<file path="config.mk">
export PLATFORM = asap7
export DESIGN_NAME = argmax_accuracy_scorer
export DESIGN_NICKNAME = d
export VERILOG_FILES = /design/src/rtl/argmax_accuracy_scorer.sv
export SDC_FILE = /design/constraint.sdc
export NUM_CORES = 1
export LEC_CHECK = 0
export BUFFER_PORTS_ARGS = -buffer_cell BUFx2_ASAP7_75t_R
export CORE_MARGIN = 1
export CORE_UTILIZATION = 55
export CORNER = TC
export CTS_BUF_LIST = BUFx4_ASAP7_75t_R BUFx8_ASAP7_75t_R
export DETAILED_ROUTE_END_ITERATION = 6
export PLACE_DENSITY_LB_ADDON = 0.25
export RECOVER_POWER = 25
export SYNTH_ARGS = -nofsm -noshare
export SYNTH_HDL_FRONTEND = slang
export SYNTH_SLANG_ARGS = --single-unit
</file>
<file path="constraint.sdc">
# times in ps, capacitances in fF
create_clock -name clk -period 530 [get_ports clk]
set_input_delay 106 -clock clk [delete_from_list [all_inputs] [get_ports clk]]
set_output_delay 106 -clock clk [all_outputs]
set_load 0.5 [all_outputs]
</file>
<file path="src/rtl/argmax_accuracy_scorer.sv">
// argmax_accuracy_scorer: serial sign-magnitude argmax with running accuracy counters.
// Define CONFUSION_MATRIX_EN to add a [label][pred] confusion matrix with combinational read port.
module argmax_accuracy_scorer #(
    parameter int BITSIZE     = 20,
    parameter int NUM_CLASSES = 2,
    parameter int CNT_W       = 16,
    parameter int LABEL_W     = (NUM_CLASSES > 1) ? $clog2(NUM_CLASSES) : 1
) (
    input  logic                           clk,
    input  logic                           reset,
    input  logic                           clear,
    input  logic                           in_valid,
    output logic                           in_ready,
    input  logic [BITSIZE*NUM_CLASSES-1:0] scores,
    input  logic [LABEL_W-1:0]             label,
    output logic                           out_valid,
    output logic [LABEL_W-1:0]             pred_class,
    output logic                           correct,
    output logic                           label_err,
    output logic [CNT_W-1:0]               total_cnt,
    output logic [CNT_W-1:0]               correct_cnt
`ifdef CONFUSION_MATRIX_EN
    ,
    input  logic [LABEL_W-1:0]             conf_rd_row,
    input  logic [LABEL_W-1:0]             conf_rd_col,
    output logic [CNT_W-1:0]               conf_rd_data
`endif
);
    localparam int SW = BITSIZE * NUM_CLASSES;

    typedef enum logic [1:0] {IDLE, SCAN, DONE} state_t;
    state_t state, state_nx;

    logic [SW-1:0]      sbuf;
    logic [BITSIZE-1:0] best, cand;
    logic [LABEL_W-1:0] idx, best_idx, label_q;
    logic               last, lerr, hit;

    // Map sign-magnitude onto a signed value so -0 and +0 compare equal.
    function automatic logic signed [BITSIZE:0] key(input logic [BITSIZE-1:0] s);
        return s[BITSIZE-1] ? -$signed({2'b00, s[BITSIZE-2:0]}) : $signed({2'b00, s[BITSIZE-2:0]});
    endfunction

    // Remaining scores are shifted up so the candidate is always in the top slot.
    assign cand = sbuf[SW-1 -: BITSIZE];
    assign last = idx == LABEL_W'(NUM_CLASSES - 1);
    assign lerr = int'(label_q) >= NUM_CLASSES;
    assign hit  = !lerr && best_idx == label_q;

    always_ff @(posedge clk or negedge reset)
        if (!reset) state <= IDLE;
        else        state <= state_nx;

    always_comb
        state_nx = state == IDLE ? (in_valid ? SCAN : IDLE) :
                   state == SCAN ? (last ? DONE : SCAN) : IDLE;

    always_comb
        in_ready = state == IDLE;

    always_ff @(posedge clk or negedge reset) begin
        if (!reset) begin
            sbuf       <= '0;
            best       <= '0;
            idx        <= '0;
            best_idx   <= '0;
            label_q    <= '0;
            out_valid  <= 1'b0;
            pred_class <= '0;
            correct    <= 1'b0;
            label_err  <= 1'b0;
        end else begin
            out_valid <= state == DONE;
            if (state == IDLE && in_valid) begin
                sbuf     <= scores << BITSIZE;
                best     <= scores[SW-1 -: BITSIZE];
                idx      <= LABEL_W'(1);
                best_idx <= '0;
                label_q  <= label;
            end
            if (state == SCAN) begin
                sbuf <= sbuf << BITSIZE;
                idx  <= idx + LABEL_W'(1);
                if (key(cand) > key(best)) begin
                    best     <= cand;
                    best_idx <= idx;
                end
            end
            if (state == DONE) begin
                pred_class <= best_idx;
                correct    <= hit;
                label_err  <= lerr;
            end
        end
    end

    always_ff @(posedge clk or negedge reset) begin
        if (!reset) begin
            total_cnt   <= '0;
            correct_cnt <= '0;
        end else if (clear) begin
            total_cnt   <= '0;
            correct_cnt <= '0;
        end else if (state == DONE) begin
            if (total_cnt != '1) total_cnt <= total_cnt + CNT_W'(1);
            if (hit && correct_cnt != '1) correct_cnt <= correct_cnt + CNT_W'(1);
        end
    end

`ifdef CONFUSION_MATRIX_EN
    logic [CNT_W-1:0] conf [NUM_CLASSES][NUM_CLASSES];

    always_ff @(posedge clk or negedge reset) begin
        if (!reset) begin
            for (int i = 0; i < NUM_CLASSES; i++)
                for (int j = 0; j < NUM_CLASSES; j++) conf[i][j] <= '0;
        end else if (clear) begin
            for (int i = 0; i < NUM_CLASSES; i++)
                for (int j = 0; j < NUM_CLASSES; j++) conf[i][j] <= '0;
        end else if (state == DONE && !lerr && conf[label_q][best_idx] != '1) begin
            conf[label_q][best_idx] <= conf[label_q][best_idx] + CNT_W'(1);
        end
    end

    assign conf_rd_data = (int'(conf_rd_row) < NUM_CLASSES && int'(conf_rd_col) < NUM_CLASSES) ?
                          conf[conf_rd_row][conf_rd_col] : '0;
`endif
endmodule

</file>
# == Yosys cells after proc, flatten, opt, wreduce, memory -nomap -nowiden ==
# Index checks and enable logic that the tools add are counted.
# classes
addsub,5
n_div,0
muxes,22
eq_ne,5
magnitude_cmp,1
bitwise_logic,0
n_reduce_logical,9
n_shift,0
multipliers,0
# ops
op,count
16-bit 2-to-1 mux,6
40-bit 2-to-1 mux,2
20-bit 2-to-1 mux,3
21-bit 2-to-1 mux,2
19-bit negation with 21-bit output,2
16-bit by 1-bit adder with 16-bit output (second input constant),2
16-bit != test (second input constant),2
21-bit > comparator,1
2-bit nonzero test,4
1-bit 2-to-1 mux,6
2-bit 2-to-1 mux,3
2-bit AND reduction,2
2-bit by 1-bit equality test with 1-bit output (second input constant),1
2-bit equality test (second input constant),1
1-bit logical AND,2
2-bit zero test,1
1-bit adder (second input constant),1
1-bit equality test,1
# totals
ramBits,0
input_bits,45
wordCells,53
output_inout_bits,37
register_bits,100
memories,0
latchBits,0
romBits,0

# == Depth between registers and ports, before layout ==
# Gate-level depths: netlist (run 1).
# depth
depth_word,5
depth_mapped,13

# == Least setup slack after synthesis (run 1) ==
# OpenSTA, ideal clock, no wires.
# synth_path
kind,register to register
start,register best[1]
end,register best[9]
period_less_slack_ps,448.5
setup_slack_ps,81.5
path_stages_with_launch,13
t_arrival_ps,429.7
n_path_buf,2
required_ps,511.2
cell_sequence,DFFASRHQNx1 -> AND4x1 -> BUFx6f -> AND5x2 -> AO21x2 -> XNOR2x1 -> XOR2x1 -> AND5x1 -> AND3x1 -> AO221x2 -> BUFx6f -> OR2x2 -> OA22x2
# synth_between
elab_chain_cells,5
# synth_lines
element,line,text
start: declaration,35,"logic [BITSIZE-1:0] best, cand;"
start signal: assignment,76,best <= scores[SW-1 -: BITSIZE];
start signal: assignment,85,best <= cand;
19-bit negation with 21-bit output,41,"return s[BITSIZE-1] ? -$signed({2'b00, s[BITSIZE-2:0]}) : $signed({2'b00, s[BITSIZE-2:0]});"
21-bit 2-to-1 mux (*),41,
21-bit > comparator (*),84,if (key(cand) > key(best)) begin
20-bit 2-to-1 mux (*),84,
20-bit 2-to-1 mux (*),81,if (state == SCAN) begin
# Every way passes the cells marked *; elsewhere a longest branch is shown, timed or not.
# A chain may end at the register's enable or synchronous reset.

# == Final worst setup path (run 1) ==
# layout_path
start,register best[3]
end,register best[4]
# Same word-level chain as after synthesis.

==> summary.md, run 1 <==
| Metric | Value |
|---|---|
| Status | `completed` |
| Placed instance area | `approximately 94 µm²` |
| Port Buf Inserts | `80` |
| Clock sink total | `80` |
| M4 WL post-DR | `168 µm` |
| Period utilisation layout | `0.943` |
| Worst ir drop on vdd | `5.01 mV` |
| Area Growth Syn to Fin | `14.5%` |
| Num rows | `45` |
| Clock Latency Late Sink | `64 ps` |
| HP Start | `clear` |
| Placeable Area | `149 µm²` |
| Total CTS buffers | `9` |
| Vias in the first global route | `around 5800` |
| Worst Hold Class | `primary input to flop` |
| Starting Density | `0.561` |
| Total GRT Usage | `0.0999` |
| DR vias | `6293` |
| Post-DRT Antenna Nets | `0` |
| GR Overflow Total | `0` |
| Slew HR | `0.277` |
| Crit Path Max Fanout | `21` |
| Post-synthesis sequential area ratio | `0.363` |
| Final slew viol count | `0` |
| Slew @ Worst Pin | `231 ps` |
| Number of hold buffers added after cts | `0` |
| ANT cells | `0` |
| Register bit total from synthesis | `80` |
| HPWL Detailed | `1310 µm` |
| Syn avg cell area | `0.135 µm²` |
| Filler cell count | `795` |
| CTS tree | `built` |
| Ports | `slightly above 80` |
| CP endpoint kind | `flop` |
| Pwr Density | `13700 nW/µm²` |
| M2 WL | `595 µm` |
| # DRC | `0` |
| Post-CTS sizing | `0` |
| Final-report hold violation count | `0` |
| Startpoint Class | `flop` |
| Syn Inst Count | `around 620` |
| Die area | `205 µm²` |
| Root Driver | `BUFx4` |
| Fmax | `2000 MHz` |
| Die H | `14.3 µm` |
| First-pass GRT wire length | `2720 µm` |
| Max Buffers Root-to-Sink | `2` |
| Share of post-route cells with drive strength above 1 | `0.368` |
| DR top layer | `M5` |
| Crit path kind | `flop to flop` |
| H-tree depth | `3` |
| Count of final setup violators | `0` |
| Pre-antenna DRT Iters | `4` |
| Design area | `95.6 µm²` |
| MaxCap Viol Count | `0` |
| Skew final | `4.82 ps` |
| Post-CTS Setup Inserts | `0` |
| Worst setup path start | `best[3]` |
| Starting DRC count in detailed routing | `129` |
| Post-synth cell types | `44` |
| Critical R2R Launch | `best[3]` |
| Vias/cell | `between 7 and 8` |
| Setup Total Neg Slack | `0 ps` |
| Drt wl/cell | `1.94 µm` |
| Final Core Density | `0.642` |
| CP arrival | `around 560 ps` |
| Placer Congestion | `0.557` |
| Drt total wl | `1680 µm` |
| Clk slew on worst S/H paths | `26 ps` |
| Net count, final | `a little over 800` |
| M3 wire length | `863 µm` |
| Largest net degree at the start of global routing | `56` |
| Final period demand of the worst path | `between 400 and 500 ps` |
| Crit path required time | `588 ps` |
| Static leakage | `65.4 nW` |
| Die width | `14.3 µm` |
| Unrepaired setup endpoints after global routing | `false` |
| Ys Warns | `1` |
| Synth Cell Area | `83.5 µm²` |
placed cells by master, fill, tap and decap left out, types with 2 or more instances in the layout:
cell         netlist  layout
BUFx2             24      81
DFFASRHQNx1       80      80
TIEHIx1            1      80
INVx1             73      73
AO21x1            66      66
AND3x1            40      40
OR2x2             39      39
NAND2x1           30      30
OA21x2            29      29
XNOR2x2           28      28
NOR2x1            26      26
AND2x2            22      22
OA22x2            20      20
OR3x1             18      18
BUFx3              2      18
AND4x1            12      12
OAI21x1           11      11
AND5x1            10      10
BUFx4              0      10
OA211x2            9       9
XOR2x1             7       7
OR4x1              7       7
AO31x2             6       6
AO221x1            5       5
XOR2x2             5       5
AOI211x1           5       5
MAJx2              4       4
AOI21x1            4       4
OR5x1              4       4
XNOR2x1            3       3
AO32x1             3       3
NAND3x1            3       3
AND4x2             2       2
AO21x2             2       2
AO22x1             2       2
INVx3              0       2
BUFx8              0       2
area by class of cell:
type	count	area, µm²	area share
timing repair buffer	100	7.63	0.0798
tie	81	3.54	0.0371
inverter	73	3.19	0.0334
multi-input combinational	429	46.7	0.488
clock inverter	3	0.204	0.00214
tap	90	2.62	0.0275
sequential	80	30.3	0.317
clock buffer	12	1.37	0.0143
layer usage:
metal	vias up	global-route usage
M7	-	0
M6	0	0
M5	0	0.0319
M4	56	0.0239
M3	392	0.207
M2	3500	0.224
M1	2345	-
state kept, by name (all words and copies together), names as in the netlist:
name         count
label_q          1
sbuf            20
correct_cnt     16
state            2
out_valid        1
total_cnt       16
correct          1
best            20
pred_class       1
best_idx         1
idx              1
path summary, 6_finish.rpt:
kind	to	depth (start not counted)	slack, ps
max	best[4]	10	30
min	correct_cnt[15]	2	55
max reg2reg	best[4]	10	30
min reg2reg	correct	1	59
max in group asynchronous	sbuf[26]	2	290
min in group asynchronous	best[0]	1	75
cell usage after synthesis (all sizes together):
master	n	area (µm²)
DFFASRHQN	80	30.3
INV	73	3.19
AO21	68	5.98
AND3	41	3.70
OR2	39	3.41
BUF	35	3.21
XNOR2	31	5.02
NAND2	30	2.62
OA21	29	2.96
NOR2	27	2.42
AND2	22	1.92
OA22	20	2.92
OR3	18	1.57
AND4	14	1.46
XOR2	12	2.03
AND5	11	1.46
OAI21	11	1.28
OA211	9	1.05
OR4	7	0.714
AO221	6	0.889
AO31	6	1.40
AOI211	5	0.875
AOI21	4	0.467
MAJ	4	0.525
OR5	4	0.467
AO32	3	0.350
NAND3	3	0.481
AO22	2	0.262
NOR3	1	0.160
OA33	1	0.146
OAI22	1	0.146
TIEHI	1	0.0437
TIELO	1	0.0437
worst max-delay path: stages (launching register included):
cell,delay (ps)
DFFASRHQNx1,74
AND4x1,70
AND5x2,60
AO21x2,26
XNOR2x1,26
XOR2x1,29
AND5x1,46
AND3x1,27
AO221x2,45
NOR2x2,42
OA22x2,41
through the flow:
stage	hold slack (ps)	instances	setup WS (ps)	total power, mW
6_report	54.9	868	30.1	1.30
5_1_grt	53.4	868	19.3	1.35
4_1_cts	56.1	868	34.3	1.30
3_5_place_dp	58.9	853	38.6	1.19
3_3_place_gp	56.9	853	44.6	1.18
2_1_floorplan	54.9	698	81.5	1.10
kinds of logic after synthesis:
group / count (synthesis) / synth area share
compound gates: 165 / 0.224
xor+xnor: 43 / 0.0843
fa+ha+maj: 4 / 0.00629
buf+inv: 108 / 0.0767
flops: 80 / 0.363
other cells: 2 / 0.00105
simple gates: 217 / 0.244
power by group:
group / switching, mW / internal (mW)
clock network: 0.0595 / 0.0484
registers: 0.0747 / 0.233
logic: 0.412 / 0.477
total: 0.546 / 0.759
Note: power is estimated with default switching activity, not from simulation.
==> inputs of run 2 (changes only) <==
- CTS_BUF_LIST: BUFx4_ASAP7_75t_R BUFx8_ASAP7_75t_R -> not set
- CTS_CLUSTER_SIZE: not set -> 12
- SETUP_SLACK_MARGIN: not set -> 40.0
==> summary.md, run 2 (synthesized netlist as in run 1, its figures left out) <==
| Metric | Value |
|---|---|
| ANT cells | `0 (unchanged)` |
| Skew final | `5.09 ps (+0.267 ps)` |
| Static leakage | `66.9 nW (+2.2%)` |
| HPWL Detailed | `1310 µm (unchanged)` |
| Vias/cell | `7.25 (about the same)` |
| Total GRT Usage | `0.0996 (-0.000271)` |
| Drt total wl | `1690 µm (+0.65%)` |
| Root Driver | `BUFx4` |
| Hold Path Depth | `2 (unchanged)` |
| Net count, final | `828 (+1.1%)` |
| CTS tree | `built` |
| Worst ir drop on vdd | `4.82 mV (-3.7%)` |
| # DRC | `0 (unchanged)` |
| First-pass GRT wire length | `2720 µm (-0.18%)` |
| Pre-antenna DRT Iters | `4 (unchanged)` |
| Slew HR | `0.281 (+0.00397)` |
| CP endpoint kind | `flop` |
| CP arrival | `541 ps (-17 ps)` |
| Crit path required time | `588 ps (about the same)` |
| Crit path kind | `flop to flop` |
| Total CTS buffers | `9 (unchanged)` |
| Commonest non-fill, non-tap cells in the layout | `82 x BUFx2, 80 x DFFASRHQNx1, 80 x TIEHIx1, 73 x INVx1, 66 x AO21x1` |
| Die H | `14.3 µm (unchanged)` |
| Commonest non-fill, non-tap cell in the layout | `BUFx2` |
| Unrepaired setup endpoints after global routing | `false` |
| GR Overflow Total | `0 (unchanged)` |
| Setup Total Neg Slack | `0 ps (unchanged)` |
| Design area | `96.5 µm² (+1.0%)` |
| Drt wl/cell | `1.93 µm (-0.38%)` |
| Hold path endpoint | `correct_cnt[15]` |
| R2R cell count | `12 (+2)` |
| HP Start | `clear` |
| Count of final setup violators | `0 (unchanged)` |
| Reg2Reg Capture Point | `best_idx` |
| Share of post-route cells with drive strength above 1 | `0.380 (+0.0123)` |
| Clk slew on worst S/H paths | `26 ps (about the same)` |
| Placed instance area | `94.1 µm² (unchanged)` |
| Num rows | `45 (unchanged)` |
| Register area | `30.3 µm² (unchanged)` |
| Final slew viol count | `0 (unchanged)` |
| Final-report hold violation count | `0 (unchanged)` |
| Crit Path Max Fanout | `14 (-33%)` |
| Pwr Density | `13700 nW/µm² (+0.63%)` |
| Ports | `82 (unchanged)` |
| Final period demand of the worst path | `483 ps (-16.9 ps)` |
| Starting DRC count in detailed routing | `159 (+23%)` |
| Worst Hold Class | `primary input to flop` |
| Die area | `205 µm² (unchanged)` |
| Placeable Area | `149 µm² (unchanged)` |
| Clock Latency Late Sink | `65 ps (about the same)` |
| Starting Density | `0.561 (unchanged)` |
| Flop2flop setup slack | `47 ps (+17 ps)` |
| Area Growth Syn to Fin | `15.6%` |
| Startpoint Class | `flop` |
| Slew @ Worst Pin | `230 ps (-1.27 ps)` |
| Largest net degree at the start of global routing | `56 (unchanged)` |
| Port Buf Inserts | `80 (unchanged)` |
| Clock sink total | `80 (unchanged)` |
| Vias in the first global route | `5834 (+0.33%)` |
| Regs by FF count | `best x20, sbuf x20` |
| Max Buffers Root-to-Sink | `2 (unchanged)` |
| MaxCap Viol Count | `0 (unchanged)` |
| Die width | `14.3 µm (unchanged)` |
| Fmax | `2070 MHz (+3.5%)` |
| Post-DRT Antenna Nets | `0 (unchanged)` |
| Placer Congestion | `0.557 (unchanged)` |
| H-tree depth | `3 (unchanged)` |
| Multi-input gate area | `46.7 µm² (+0.12%)` |
| Critical R2R Launch | `best[1]` |
| Filler cell count | `777 (-2.3%)` |
| Period utilisation layout | `0.911 (-0.0318)` |
| Status | `completed` |
| DR vias | `6361 (+1.1%)` |
| Total power | `1.33 mW (+1.6%)` |
run 2: cell types whose count changed in the layout (fill, tap and decap cells not counted), sizes merged:
cell and delta:
BUF +10, INV -1
run 2: where the power goes:
group / total, mW / switching (mW) / leakage, nW / internal [mW]
clock: 0.114 / 0.0600 / 2.08 / 0.0543
sequential: 0.305 / 0.0720 / 12.9 / 0.233
combinational: 0.907 / 0.417 / 51.9 / 0.490
run 2: how the worst max path moves through the flow:
stage / start / to / slack (ps) / cells after the start
floorplan: best[1] / best[9] / 81 / 12
global placement: best[3] / best_idx / 45 / 11
detailed placement: best[3] / best_idx / 39 / 11
CTS: best[5] / best_idx / 45 / 11
global route: sbuf[29] / best_idx / 40 / 11
finish: best[1] / best_idx / 47 / 12
run 2: critical path: stages, from the launching register on:
cell,delay [ps]
DFFASRHQNx1,71
AND4x2,57
BUFx3,26
NAND3x1,8
OA211x2,45
NAND2x1,17
AND5x1,45
AND5x1,48
AOI211x1,22
OA211x2,43
BUFx3,33
OA211x2,35
AO21x1,24
run 2: routing by layer:
metal  global-route usage  wire length (µm)  vias to the layer above
M4                 0.0262               172                       57
M1                      -                 -                     2364
M6                      0                 0                        0
M3                  0.208               871                      429
M7                      0                 0                        -
M2                  0.222               596                     3511
M5                 0.0283                52                        0
run 2: metrics by stage:
step	cells	utilization	hold slack (ps)	worst slack [ps]
2_1_floorplan	698	-	54.9	81.5
3_3_place_gp	853	0.632	56.9	44.6
3_5_place_dp	853	0.632	58.9	38.6
4_1_cts	869	0.644	56.2	44.7
5_1_grt	877	0.648	53.6	40.1
6_report	877	0.648	54.6	47.0
run 2: cell type report:
type                    instances  area share
multi-input cells             429       0.484
tie cells                      81      0.0367
clock buffers                  13      0.0160
flip-flops and latches         80       0.314
repair buffers                109      0.0871
clock inverters                 2     0.00151
well taps                      90      0.0272
inverters                      73      0.0331
run 2: timing repair:
action	4_1_cts	5_1_grt
resized for setup	2	2
pin swaps	0	1
endpoints found under the setup margin	20	21
endpoints found under the hold margin	0	0
cloned	0	0
setup buffers	1	8
hold buffers	0	0
==> inputs of run 3 (changes only) <==
==> constraint.sdc (replaced) <==
# times in ps, capacitances in fF
create_clock -name clk -period 530 [get_ports clk]
set_input_delay 79.5 -clock clk [delete_from_list [all_inputs] [get_ports clk]]
set_output_delay 79.5 -clock clk [all_outputs]
set_load 0.5 [all_outputs]
==> summary.md, run 3 (synthesized netlist as in run 1, its figures left out) <==
| Metric | Value |
|---|---|
| Status | `finished, violations left` |
| Failing checks | `slew limit` |
| Clock sink total | `80 (unchanged)` |
| Ports | `82 (unchanged)` |
| GR Overflow Total | `0 (unchanged)` |
| Clk slew on worst S/H paths | `24 ps (about the same)` |
| Worst Hold Class | `primary input to flop` |
| Number of hold buffers added after cts | `0 (unchanged)` |
| Filler cell count | `813 (+4.6%)` |
| Crit Path Max Fanout | `10 (-4)` |
| Root Driver | `BUFx4` |
| Post-DRT Antenna Nets | `0 (unchanged)` |
| Pre-CTS setup slack | `29.5 ps (-9.08 ps)` |
| Port Buf Inserts | `80 (unchanged)` |
| Area Growth Syn to Fin | `15.9%` |
| CP arrival | `526 ps (-15 ps)` |
| Count of final setup violators | `0 (unchanged)` |
| DR vias | `6273 (-1.4%)` |
| Total GRT Usage | `0.100 (+0.000518)` |
| Cell Int Power | `769 µW (-1.0%)` |
| Starting Density | `0.561 (unchanged)` |
| Commonest non-fill, non-tap cell in the layout | `BUFx2` |
| Drt total wl | `1710 µm (+1.0%)` |
| Placer Congestion | `0.552 (-0.92%)` |
| Commonest non-fill, non-tap cells in the layout | `83 x BUFx2, 80 x DFFASRHQNx1, 80 x TIEHIx1, 73 x INVx1, 66 x AO21x1` |
| HPWL Detailed | `1290 µm (-1.1%)` |
| Slew @ Worst Pin | `361 ps (+131 ps)` |
| Regs by FF count | `best x20, sbuf x20` |
| ANT cells | `0 (unchanged)` |
| CTS tree | `built` |
| Share of post-route cells with drive strength above 1 | `0.378 (-0.00144)` |
| Crit path required time | `578 ps (-11 ps)` |
| Combinational power share | `0.699 (+0.015)` |
| Total CTS buffers | `9 (unchanged)` |
| Setup Total Neg Slack | `0 ps (unchanged)` |
| Die width | `14.3 µm (unchanged)` |
| CP endpoint kind | `flop` |
| Crit path kind | `flop to flop` |
| Sw Ratio | `0.423 (+0.00866)` |
| # DRC | `0 (unchanged)` |
| Static leakage | `67.1 nW (+0.26%)` |
| H-tree depth | `3 (unchanged)` |
| Drt wl/cell | `1.94 µm (+0.66%)` |
| Die area | `205 µm² (unchanged)` |
| Placeable Area | `149 µm² (unchanged)` |
| Worst ir drop on vdd | `4.78 mV (-0.89%)` |
| Pre-antenna DRT Iters | `4 (unchanged)` |
| Num rows | `45 (unchanged)` |
| Vias in the first global route | `5840 (+0.10%)` |
| Final-report hold violation count | `0 (unchanged)` |
| Vias/cell | `7.13 (-1.7%)` |
| Pwr Density | `13800 nW/µm² (+0.24%)` |
| Clk pwr share | `0.078 (-0.008)` |
| Clock Latency Late Sink | `64 ps (about the same)` |
| MaxCap Viol Count | `0 (unchanged)` |
| Final period demand of the worst path | `478 ps (-4.53 ps)` |
| Period utilisation layout | `0.903 (-0.00854)` |
| First-pass GRT wire length | `2750 µm (+1.1%)` |
| Final slew viol count | `81 (+81)` |
| Starting DRC count in detailed routing | `167 (+5.0%)` |
| Largest net degree at the start of global routing | `81 (+45%)` |
| Max Buffers Root-to-Sink | `2 (unchanged)` |
| Flop pwr share | `0.223 (-0.007)` |
| NetSw | `564 µW (+2.6%)` |
| Startpoint Class | `flop` |
| Fmax | `2090 MHz (+0.95%)` |
| Die H | `14.3 µm (unchanged)` |
| Unrepaired setup endpoints after global routing | `false` |
| Final Worst Setup Slack | `51.5 ps (+4.53 ps)` |
| R2R cell count | `11 (-1)` |
| Net count, final | `831 (+0.36%)` |
| Skew final | `4.33 ps (-0.761 ps)` |
| Hold Path Depth | `2 (unchanged)` |
| Slew HR | `-0.129 (-0.410)` |
run 3: timing repair:
action                     4_1_cts  5_1_grt
setup endpoints to repair       20       21
hold endpoints to repair         0        0
resized for setup                2        1
gates cloned                     0        2
setup buffers                    0        9
pin swaps                        0        2
run 3: cell type report:
class,instances,area (µm²),share of cell area
Tie cell,81,3.54,0.0366
Clock buffer,12,1.24,0.0128
Inverter,73,3.19,0.0330
Timing Repair Buffer,110,8.68,0.0896
Multi-Input combinational cell,431,46.9,0.485
Sequential cell,80,30.3,0.313
Clock inverter,3,0.219,0.00226
Tap cell,90,2.62,0.0271
run 3: final timing paths:
| kind | start | slack, ps | endpoint |
|---|---|---|---|
| min in group asynchronous | reset | 101 | best[1] |
| max in group asynchronous | reset | 359 | correct_cnt[6] |
| hold reg to reg | correct | 59 | correct |
| hold / removal | clear | 30 | correct_cnt[15] |
| setup reg to reg | best[2] | 52 | best[12] |
| setup / recovery | best[2] | 52 | best[12] |
run 3: metrics by stage:
step	cells	hold WS, ps	instance area (µm²)	power (mW)	utilization
2_1_floorplan	698	54.9	87.0	1.10	-
3_3_place_gp	854	57.0	94.2	1.18	0.633
3_5_place_dp	854	57.8	94.2	1.19	0.633
4_1_cts	869	29.7	95.7	1.30	0.643
5_1_grt	880	28.3	96.8	1.38	0.650
6_report	880	30.2	96.8	1.33	0.650
run 3: worst max-delay path, cell delays in order (launching register included):
cell and delay, ps:
DFFASRHQNx1 63, BUFx3 29, AND5x1 53, AOI211x1 24, AO221x1 47, XOR2x1 15, AND5x1 41, AND5x1 47
AOI211x1 23, OA211x2 54, NOR2x2 34, OA22x2 29
run 3: power by group through the flow:
stage	logic, mW	registers (mW)	clock network (mW)
global placement	0.875	0.301	0
global route	0.969	0.301	0.110
floorplan	0.805	0.298	0
finish	0.932	0.297	0.104
detailed placement	0.890	0.303	0
CTS	0.894	0.298	0.104
run 3: layer usage:
metal  track usage  routed length, µm  vias to the layer above
M7               0                  0                        -
M6               0                  0                        0
M5          0.0267                 56                        0
M4          0.0273                191                       56
M3           0.204                867                      439
M2           0.230                594                     3408
M1               -                  -                     2370
